===== src/rtl/reg_writeback.sv =====
// Write-back queue merging ALU and load results into one register-file write port.
// Optional WB_FORWARD_EN adds q_fwd_valid/q_fwd_data forwarding of the youngest queued match.
module reg_writeback #(
  parameter int DEPTH = 4
) (
  input  logic                      clk,
  input  logic                      rst,
  input  logic                      alu_valid,
  output logic                      alu_ready,
  input  logic [4:0]                alu_rd,
  input  logic [31:0]               alu_data,
  input  logic                      ld_valid,
  output logic                      ld_ready,
  input  logic [4:0]                ld_rd,
  input  logic [31:0]               ld_data,
  input  logic                      wb_stall,
  output logic                      wb_we,
  output logic [4:0]                wb_addr,
  output logic [31:0]               wb_data,
  input  logic [4:0]                q_addr,
  output logic                      q_busy,
`ifdef WB_FORWARD_EN
  output logic                      q_fwd_valid,
  output logic [31:0]               q_fwd_data,
`endif
  output logic [$clog2(DEPTH):0]    count
);

  localparam int AW = $clog2(DEPTH);
  localparam int CW = AW + 1;

  logic [4:0]    rd_mem   [DEPTH];
  logic [31:0]   data_mem [DEPTH];

  logic [AW-1:0] wr_ptr_reg;
  logic [AW-1:0] rd_ptr_reg;
  logic [CW-1:0] count_reg;
  logic [CW-1:0] count_next;

  logic          not_full;
  logic          not_empty;
  logic          ld_fire;
  logic          alu_fire;
  logic          enq;
  logic          deq;
  logic [4:0]    enq_rd;
  logic [31:0]   enq_data;
  logic [DEPTH-1:0] slot_hit;

  // Full-ness comes from the registered count only, so a dequeue never frees a slot the same cycle.
  assign not_full  = count_reg < CW'(DEPTH);
  assign not_empty = count_reg != '0;

  assign ld_ready  = !rst || not_full;
  assign alu_ready = !rst || (not_full && !ld_valid);

  assign ld_fire   = ld_valid && ld_ready;
  assign alu_fire  = alu_valid && alu_ready;
  assign enq_rd    = ld_fire ? ld_rd : alu_rd;
  assign enq_data  = ld_fire ? ld_data : alu_data;
  // Writes to x0 complete the handshake but never occupy a slot.
  assign enq       = (ld_fire || alu_fire) && (enq_rd != 5'd0);

  assign wb_we     = not_empty && !wb_stall;
  assign deq       = wb_we;
  assign wb_addr   = not_empty ? rd_mem[rd_ptr_reg]   : 5'd0;
  assign wb_data   = not_empty ? data_mem[rd_ptr_reg] : 32'd0;

  assign count_next = count_reg + CW'(enq) - CW'(deq);
  assign count      = count_reg;

  always_ff @(posedge clk or negedge rst) begin
    if (!rst) begin
      wr_ptr_reg <= '0;
      rd_ptr_reg <= '0;
      count_reg  <= '0;
    end else begin
      if (enq) wr_ptr_reg <= wr_ptr_reg + AW'(1);
      if (deq) rd_ptr_reg <= rd_ptr_reg + AW'(1);
      count_reg <= count_next;
    end
  end

  always_ff @(posedge clk) begin
    if (enq) begin
      rd_mem[wr_ptr_reg]   <= enq_rd;
      data_mem[wr_ptr_reg] <= enq_data;
    end
  end

  // A slot is live when its distance from the head is below count.
  generate
    for (genvar gi = 0; gi < DEPTH; gi++) begin : g_slot
      logic [AW-1:0] age;
      assign age          = AW'(gi) - rd_ptr_reg;
      assign slot_hit[gi] = ({1'b0, age} < count_reg) && (rd_mem[gi] == q_addr);
    end
  endgenerate

  assign q_busy = (q_addr != 5'd0) && (|slot_hit);

`ifdef WB_FORWARD_EN
  assign q_fwd_valid = q_busy;

  // Walk oldest to youngest so the last hit wins.
  always_comb begin
    q_fwd_data = 32'd0;
    for (int k = 0; k < DEPTH; k++) begin
      if (q_busy && slot_hit[rd_ptr_reg + AW'(k)])
        q_fwd_data = data_mem[rd_ptr_reg + AW'(k)];
    end
  end
`endif

endmodule


===== config.mk =====
export PLATFORM = ihp-sg13g2
export DESIGN_NAME = reg_writeback
export DESIGN_NICKNAME = d
export VERILOG_FILES = /design/src/rtl/reg_writeback.sv
export SDC_FILE = /design/constraint.sdc
export NUM_CORES = 1
export LEC_CHECK = 0
export BUFFER_PORTS_ARGS = -buffer_cell sg13g2_buf_4
export CAP_MARGIN = 30
export CELL_PAD_IN_SITES_DETAIL_PLACEMENT = 0
export CELL_PAD_IN_SITES_GLOBAL_PLACEMENT = 1
export CORE_UTILIZATION = 35
export DETAILED_ROUTE_END_ITERATION = 10
export GPL_TIMING_DRIVEN = 0
export PLACE_DENSITY = 0.68
export SYNTH_ARGS = -nofsm -noshare
export SYNTH_HDL_FRONTEND = slang
export SYNTH_SLANG_ARGS = --single-unit
export TNS_END_PERCENT = 30

===== constraint.sdc =====
create_clock -name clk -period 3.95 [get_ports clk]
set_input_delay 0.1975 -clock clk [delete_from_list [all_inputs] [get_ports clk]]
set_output_delay 0.1975 -clock clk [all_outputs]
set_load 0.01 [all_outputs]

# Yosys cells after proc, flatten, opt, wreduce, memory -nomap -nowiden
# Memories as Yosys holds them, arrays and structs flattened.
# Index checks and enable logic that the tools add are counted.
# totals
output_inout_bits,44
ram_bits,148
reg_bits,7
elab_cells,48
n_memories,2
# memory_table
name,depth,word_bits,rd,rd_clocked_by_memory_dff,write_ports,line,text
data_mem,4,32,1,0,1,33,logic [31:0] data_mem [DEPTH];
rd_mem,4,5,5,0,1,32,logic [4:0] rd_mem [DEPTH];
# op_classes
n_reduce_logical,20
n_eq_ne,4
magnitude_cmp,5
n_mux,6
n_addsub,8
# op_table
operator,count
$mux W32,2
$eq A5 B5 Y1,4
$lt A2 B3 Y1,4
$logic_and A1 B1 Y1,10
$mux W5,2
$reduce_bool A5 Y1,2
$add A2 B1 Y2 const B,2
$reduce_or A4 Y1,1
$sub A1 B2 Y2 const A,2
$sub A2 B2 Y2 const A,2
$add A3 B1 Y3,1
$logic_not A1 Y1,3
$logic_or A1 B1 Y1,3
$lt A3 B3 Y1 const B,1
$reduce_bool A3 Y1,1
$sub A3 B1 Y3,1
$mux W1,2

# Depth between registers and ports, before layout
# Gate-level depths: netlist of the first run.
# depth
word_depth,8
ltp_mapped,13
depth_no_buf,7

# Worst setup path before layout of the first run
# Ideal clock, no wire load.
# synth_path
kind,reg-to-reg
startpoint,"register count_reg[2], in the netlist count[2]"
endpoint,memory rd_mem[3][2]
n_path_buf,6
setup_slack_ns,2.633
t_required_ns,3.827
stages_incl_launch_ff,14
setup_time_ns,0.123
arrival_ns,1.194
path_cell_list,dfrbpq_1 > buf_8 > and2_1 > buf_8 > inv_8 > nand3_1 > nand4_1 > buf_4 > and4_1 > buf_8 > buf_16 > buf_16 > nor2_2 > a21oi_2
# synth_via
elab_chain_cells,8
# synth_lines
item,line,text
"start, declared",37,logic [CW-1:0] count_reg;
"start signal, assigned",80,count_reg <= count_next;
$lt A3 B3 Y1 *,51,assign not_full = count_reg < CW'(DEPTH);
$logic_or A1 B1 Y1 *,54,assign ld_ready = !rst || not_full;
via ld_ready,13,"output logic ld_ready,"
$logic_and A1 B1 Y1 *,57,assign ld_fire = ld_valid && ld_ready;
$mux W5,59,assign enq_rd = ld_fire ? ld_rd : alu_rd;
$reduce_bool A5 Y1,62,assign enq = (ld_fire || alu_fire) && (enq_rd != 5'd0);
$logic_and A1 B1 Y1,62,
$mux W1,85,if (enq) begin
$mux W1 (implied by the code),86,rd_mem[wr_ptr_reg] <= enq_rd;
"end, declared",32,
# The timed path passes the listed nets; every way through them passes the cells marked *.

# Final worst setup path of the first run
# layout_path
startpoint,register rd_ptr_reg[0]
endpoint,output wb_data[30]
# layout_via
elab_chain_cells,2
# layout_lines
item,line,text
"start, declared",36,logic [AW-1:0] rd_ptr_reg;
"start signal, assigned",79,if (deq) rd_ptr_reg <= rd_ptr_reg + AW'(1);
$mem_v2 Z4 W32,--,
$mux W32,67,assign wb_data = not_empty ? data_mem[rd_ptr_reg] : 32'd0;
"end, declared",19,"output logic [31:0] wb_data,"
# Every way passes these cells.

==> results of run 1 <==
==> worst max-delay path, stage by stage (launching register included) <==
cell and delay [ps]:
dfrbpq_1 170, buf_2 70, buf_1 180, buf_4 180
buf_1 350, buf_2 190, buf_1 390, mux4_1 350
nor2b_1 90, buf_4 90
==> metal layers <==
| layer | global-route usage | wire [um] |
|---|---|---|
| Metal5 | 0 | 0 |
| Metal4 | 0 | 375 |
| Metal3 | 0.128 | 15500 |
| Metal2 | 0.193 | 18700 |
==> stage by stage <==
step / instance area (sq um) / util
final: 20000 / 0.470
after global routing: 20000 / 0.470
after floorplan: 16200 / -
after detailed placement: 18400 / 0.434
after CTS: 20000 / 0.470
after global placement: 18000 / 0.424
==> power by group <==
| group | switching, mW | internal, mW | total [mW] |
|---|---|---|---|
| sequential | 0.268 | 3.13 | 3.39 |
| combinational | 1.40 | 1.71 | 3.12 |
| clock | 0.546 | 1.20 | 1.75 |
| total | 2.22 | 6.05 | 8.26 |
==> cells by family after synthesis <==
kind of cell,share of synthesized area
and+or+nand+nor,0.147
DFF,0.501
other,0.000478
AOI/OAI and AO/OA,0.135
xor gates and xnor gates,0.0230
buffers and inverters,0.0986
muxes,0.0953
==> layout make-up <==
cell class	count	area [sq um]	area share
sequential	155	7590	0.380
clock buffer	49	1500	0.0754
multi-input combinational	530	6070	0.304
timing repair buffer	179	2190	0.110
buffer	68	1430	0.0715
tie	148	1070	0.0538
clock inverter	5	27.2	0.00136
inverter	10	67.1	0.00336
==> what timing repair did <==
action,in CTS,in global routing
endpoints found under the setup margin,0,0
endpoints found under the hold margin,1,0
hold buffers,1,0
==> worst max path at each step <==
stage,cells past startpoint,slack [ps],start,end
floorplan,13,2630,count[2],rd_mem[3][2]
global placement,12,2300,rst,data_mem[1][15]
detailed placement,15,1490,rst,data_mem[3][9]
CTS,9,1240,rd_ptr_reg[0],wb_data[25]
global route,9,1050,rd_ptr_reg[0],wb_data[30]
finish,9,1310,rd_ptr_reg[0],wb_data[30]
==> placed cells by master, fill, tap and decap left out, types with 3 or more instances in the layout <==
cell,Yosys,routed
a21oi_1,51,51
a21oi_2,31,31
a22oi_1,3,3
and2_1,40,40
buf_1,17,73
buf_16,16,32
buf_2,12,12
buf_4,8,130
buf_8,15,48
dfrbpq_1,155,155
inv_1,9,14
mux4_1,37,37
nand2_1,117,117
nand3_1,5,5
nand4_1,4,4
nor2_1,14,14
nor2_2,30,30
nor2b_1,37,37
nor3_1,4,4
nor4_1,5,5
o21ai_1,117,117
tiehi,1,148
xnor2_1,14,14
xor2_1,10,10
==> impl_metrics.py, run 1 <==
metrics = {
    "detailed_routing": {
        "wl_mm": 34.5,
        "ant_nets": 0,
        "firstDrtPassIters": 4,
        "drc_errors": 0,
        "drtIter0Drc": 274,
        "routedWlPerCell_um": 30.2,
        "vias": 6350,
        "viasPerCell": 5.55,
    },
    "worst_setup_path": {
        "r2r_slack_ps": 1720,
        "crit_type": "flip-flop to output port",
        "worstSetupEndpointType": "output port",
        "timing.rr.end": "data_mem[3][9]",
        "r2r_cells": 14,
        "cp.arrival_ps": 2440,
        "required_ps": 3750,
        "crit_path_max_fanout": 8,
        "start_kind": "flip-flop",
        "worstReg2RegStart": "count[2]",
    },
    "outcome": {
        "status": "finished with violations",
        "failed_checks": "fanout limit",
    },
    "sta": {
        "finalWorstSetupSlack_ps": 1310,
        "setup_violations": 0,
        "worst_slew_pin_slew_ps": 531,
        "drv_fanout": 1,
        "final.period_utilization": 0.668,
        "setup_tns_ps": 0,
        "skew_ps": 10.4,
        "rsz0062_at_grt": "no",
        "maxSlewHeadroom": 0.788,
        "fmax_ghz": 0.379,
        "drv_slew": 0,
        "hold_slack_ps": 53.3,
        "timing.final.hold_violations": 0,
        "finalCriticalPeriod_ps": 2640,
    },
    "placed_design": {
        "pre_cts_slack_ps": 1490,
        "dp_hpwl_mm": 26.6,
        "portBuffers": 122,
        "place_inst": 1089,
        "place.gp.congestion": 0.504,
    },
    "logic_synthesis": {
        "ys_seq_area_frac": 0.501,
        "synth_area_leader_cell": "dfrbpq_1",
        "synthCells": 764,
        "synth_seq_cells": 155,
        "netlist_top_cells_count": "dfrbpq_1, nand2_1, o21ai_1, a21oi_1, and2_1",
        "synth_ff_type": "dfrbpq_1",
        "synth_most_common_cell": "dfrbpq_1",
        "synth_area_leaders": "dfrbpq_1, mux4_1, o21ai_1",
        "post_synth.cell_area_avg_sq_um": 19.9,
        "synth_top_cell_area_share": 0.501,
        "yosysUniqueCellTypes": 31,
        "synthesis.area_sq_mm": 0.0152,
        "ys_warn_count": 1,
    },
    "die": {
        "dieArea_sq_mm": 0.0591,
        "rows": 54,
        "fp.coreArea_sq_mm": 0.0424,
        "tap-cell-count": 0,
        "start_util": 0.358,
        "die_w_um": 243,
        "ios": 128,
        "die_h_um": 243,
    },
    "cts": {
        "cts-root-buf": "buf_8",
        "cts_tree": "built",
        "post_cts.repair.setup_buffers": 0,
        "cts_buffers": 49,
        "clk_pin_slew_ps": 30,
        "cts-resized-gates": 0,
        "clockBufferDepth": 3,
        "cts_sinks": 155,
        "htreeDepth": 5,
        "clk_latency_ps": 380,
    },
    "layout": {
        "fin_cells": 1144,
        "fin_nets": 1225,
        "drive_above_1_share": 0.248,
        "area_growth_pct": 31.6,
        "nFillCells": 2498,
        "largest_register_ff_count": 128,
        "n_antenna_cell": 0,
    },
    "grt": {
        "grt_pass1_vias": 6939,
        "grt_overflow": 0,
        "grt_start_max_net_pins": 17,
        "grt_pass1_wl_mm": 51.7,
        "antenna_found_initial": 0,
        "grt_usage": 0.0786,
    },
    "worst_hold_path": {
        "hp-class": "input port to flip-flop",
        "whs_endpoint": "count[2]",
        "min_path_cells": 3,
        "hp-start": "wb_stall",
    },
    "power_and_ir_drop": {
        "ir_worst_vdd_mv": 6.07,
        "p_leak_nw": 1550,
        "power_density_mw_per_mm2": 414,
        "p_total_mw": 8.26,
    },
    "job": {
        "max-cap-violations": 0,
    },
}
Power figures use the tool's default switching activity.
==> run 2: changes to the inputs <==
--- a/config.mk
+++ b/config.mk
@@ -5,6 +5,7 @@
 export SDC_FILE = /design/constraint.sdc
 export NUM_CORES = 1
 export LEC_CHECK = 0
+export ABC_AREA = 1
 export BUFFER_PORTS_ARGS = -buffer_cell sg13g2_buf_4
 export CAP_MARGIN = 30
 export CELL_PAD_IN_SITES_DETAIL_PLACEMENT = 0
@@ -12,7 +13,7 @@
 export CORE_UTILIZATION = 35
 export DETAILED_ROUTE_END_ITERATION = 10
 export GPL_TIMING_DRIVEN = 0
-export PLACE_DENSITY = 0.68
+export PLACE_DENSITY = 0.69
 export SYNTH_ARGS = -nofsm -noshare
 export SYNTH_HDL_FRONTEND = slang
 export SYNTH_SLANG_ARGS = --single-unit
==> constraint.sdc (replaced) <==
create_clock -name clk -period 2.6 [get_ports clk]
set_input_delay 0.13 -clock clk [delete_from_list [all_inputs] [get_ports clk]]
set_output_delay 0.13 -clock clk [all_outputs]
set_load 0.01 [all_outputs]
==> run 2 against run 1 <==
The run still ends with fanout limit unresolved. Sequential cell count did not move. Sequential power is 52% higher. Clock skew shrank 7.1 ps. Largest cell class unchanged.
==> impl_metrics.py, run 2 <==
metrics = {
    "placed_design": {
        "place.gp.congestion": 0.493,
        "dp_hpwl_mm": 28.2,
        "portBuffers": 123,
        "placed_area_sq_mm": 0.0181,
    },
    "sta": {
        "setup_violations": 0,
        "drv_slew": 0,
        "drv_fanout": 1,
        "skew_ps": 3.23,
        "maxSlewHeadroom": 0.843,
        "worst_slew_pin_slew_ps": 392,
        "timing.final.hold_violations": 0,
        "hold_slack_ps": 41.9,
        "rsz0062_at_grt": "no",
        "fmax_ghz": 0.425,
        "setup_tns_ps": 0,
        "final.period_utilization": 0.904,
        "finalCriticalPeriod_ps": 2350,
    },
    "grt": {
        "antenna_found_initial": 0,
        "grt_overflow": 0,
        "grt_use_metal2": 0.200,
        "grt_pass1_vias": 7525,
        "globalRoutemetal3Util": 0.139,
        "grt_start_max_net_pins": 17,
        "top_usage_layer": "Metal2",
        "grt_util_metal4": 0.000528,
        "grt_usage": 0.0835,
        "grt_pass1_wl_mm": 54.3,
    },
    "worst_setup_path": {
        "r2r_slack_ps": 250,
        "timing.rr.end": "data_mem[1][20]",
        "r2r_cells": 19,
        "worstSetupEndpointType": "flip-flop",
        "crit_type": "flip-flop to flip-flop",
        "start_kind": "flip-flop",
        "required_ps": 2840,
        "crit_path_max_fanout": 8,
        "worstReg2RegStart": "count[2]",
        "cp.arrival_ps": 2590,
    },
    "detailed_routing": {
        "drtIter0Drc": 284,
        "drc_errors": 0,
        "wl_metal4_um": 312,
        "ant_nets": 0,
        "routedWlPerCell_um": 28.7,
        "wl_metal2_mm": 19.3,
        "firstDrtPassIters": 4,
        "vias": 6865,
        "route.metal3.wl_mm": 16.3,
        "wl_mm": 36.0,
        "viasPerCell": 5.47,
    },
    "job": {
        "max-cap-violations": 0,
    },
    "outcome": {
        "status": "finished with violations",
        "failed_checks": "fanout limit",
    },
    "layout": {
        "n_antenna_cell": 0,
        "final_common_cell": "dfrbpq_1",
        "layout_common_cells": "dfrbpq_1, a21oi_1, tiehi",
        "fin_area_sq_mm": 0.0197,
        "drive_above_1_share": 0.178,
        "fin_nets": 1336,
        "largest_register_ff_count": 128,
        "area_growth_pct": 32.6,
    },
    "die": {
        "dieArea_sq_mm": 0.0581,
        "ios": 128,
        "die_w_um": 241,
        "die_h_um": 241,
        "fp.coreArea_sq_mm": 0.0419,
        "tap-cell-count": 0,
        "rows": 54,
        "start_util": 0.354,
    },
    "worst_hold_path": {
        "whs_endpoint": "rd_ptr_reg[0]",
        "hp-class": "input port to flip-flop",
        "min_path_cells": 3,
        "hp-start": "wb_stall",
    },
    "cts": {
        "cts_tree": "built",
        "clk_pin_slew_ps": 30,
        "htreeDepth": 5,
        "clockBufferDepth": 3,
        "cts_sinks": 155,
        "cts_buffers": 49,
        "clk_latency_ps": 360,
        "cts-root-buf": "buf_8",
    },
    "power_and_ir_drop": {
        "p_total_mw": 12.2,
        "ir_worst_vdd_mv": 15.5,
        "combPwrFrac": 0.360,
        "switching_share": 0.288,
        "p_leak_nw": 1520,
        "seqPwrFrac": 0.422,
        "power_density_mw_per_mm2": 622,
        "internal_power_mw": 8.72,
        "clock_power_share": 0.218,
        "switchingPower_mw": 3.53,
    },
    "logic_synthesis": {
        "yosysUniqueCellTypes": 31,
        "synth_area_leaders": "dfrbpq_1, mux2_1, a21oi_1",
        "synth_most_common_cell": "dfrbpq_1",
        "synthesis.area_sq_mm": 0.0148,
        "synth_top_cell_area_share": 0.511,
        "ys_warn_count": 1,
        "synthCells": 871,
        "post_synth.cell_area_avg_sq_um": 17.0,
        "synth_ff_type": "dfrbpq_1",
        "synth_area_leader_cell": "dfrbpq_1",
        "ys_seq_area_frac": 0.511,
        "synth_seq_cells": 155,
        "netlist_top_cells_count": "dfrbpq_1, a21oi_1, o21ai_1, mux2_1, inv_1",
    },
}
## run 2: metal layers
metal / vias up / share of wire
Metal1: 3687 / -
Metal2: 3106 / 0.54
Metal3: 69 / 0.45
Metal4: 3 / 0.0087
Metal5: - / 0.0012
## run 2: cells by family after synthesis
logic type,share of synthesized area
xor+xnor,0.0156
other cells,0.000489
simple gates,0.0880
mux,0.117
flops,0.511
compound gates,0.177
buf+inv,0.0907
## run 2: worst max path at each step
stage | start | endpoint | slack, ps
5_1_grt | count[2] | data_mem[1][19] | 60
3_3_place_gp | count[2] | data_mem[0][7] | 880
3_5_place_dp | count[2] | data_mem[1][31] | -270
6_report | count[2] | data_mem[1][20] | 250
4_1_cts | count[2] | data_mem[1][3] | 7
2_1_floorplan | count[2] | data_mem[0][10] | 1150
## run 2: per-stage QoR
stage	util	worst slack (ps)	instances
after detailed placement	0.432	-267	1199
final	0.470	249	1255
after global routing	0.470	59.0	1255
after floorplan	-	1150	1018
after CTS	0.469	7.45	1254
after global placement	0.422	877	1141
## run 2: power by group through the flow
stage | registers, mW | logic (mW) | clock network [mW]
global route | 5.24 | 4.94 | 2.80
global placement | 5.17 | 4.24 | 0
finish | 5.16 | 4.41 | 2.67
floorplan | 5.09 | 2.60 | 0
detailed placement | 5.19 | 4.46 | 0
CTS | 5.16 | 4.50 | 2.69
## run 2: layout make-up
cell class,count,area [sq um]
clock buffer,49,1500
sequential,155,7590
fill,2507,22200
timing repair buffer,183,2250
clock inverter,5,27.2
buffer,65,829
tie,148,1070
inverter,95,517
multi-input combinational,555,5900
## run 2: what timing repair did
action / CTS / global route
setup buffers: 0 / 1
endpoints found under the hold margin: 1 / 0
gates resized for setup: 3 / 4
setup endpoints to repair: 87 / 78
hold buffers: 1 / 0
## run 2: critical path: stages, from the launching register on
cell	delay (ps)
dfrbpq_1	200
buf_8	80
buf_1	170
nand2_2	100
nand2_2	50
buf_8	80
buf_4	160
nand2_1	70
nand2_1	120
nor2_2	80
nand2_2	50
nand2_2	130
nor2b_2	140
nand2_2	120
buf_8	110
buf_2	150
buf_8	110
buf_1	170
nor2_1	100
a21oi_1	40
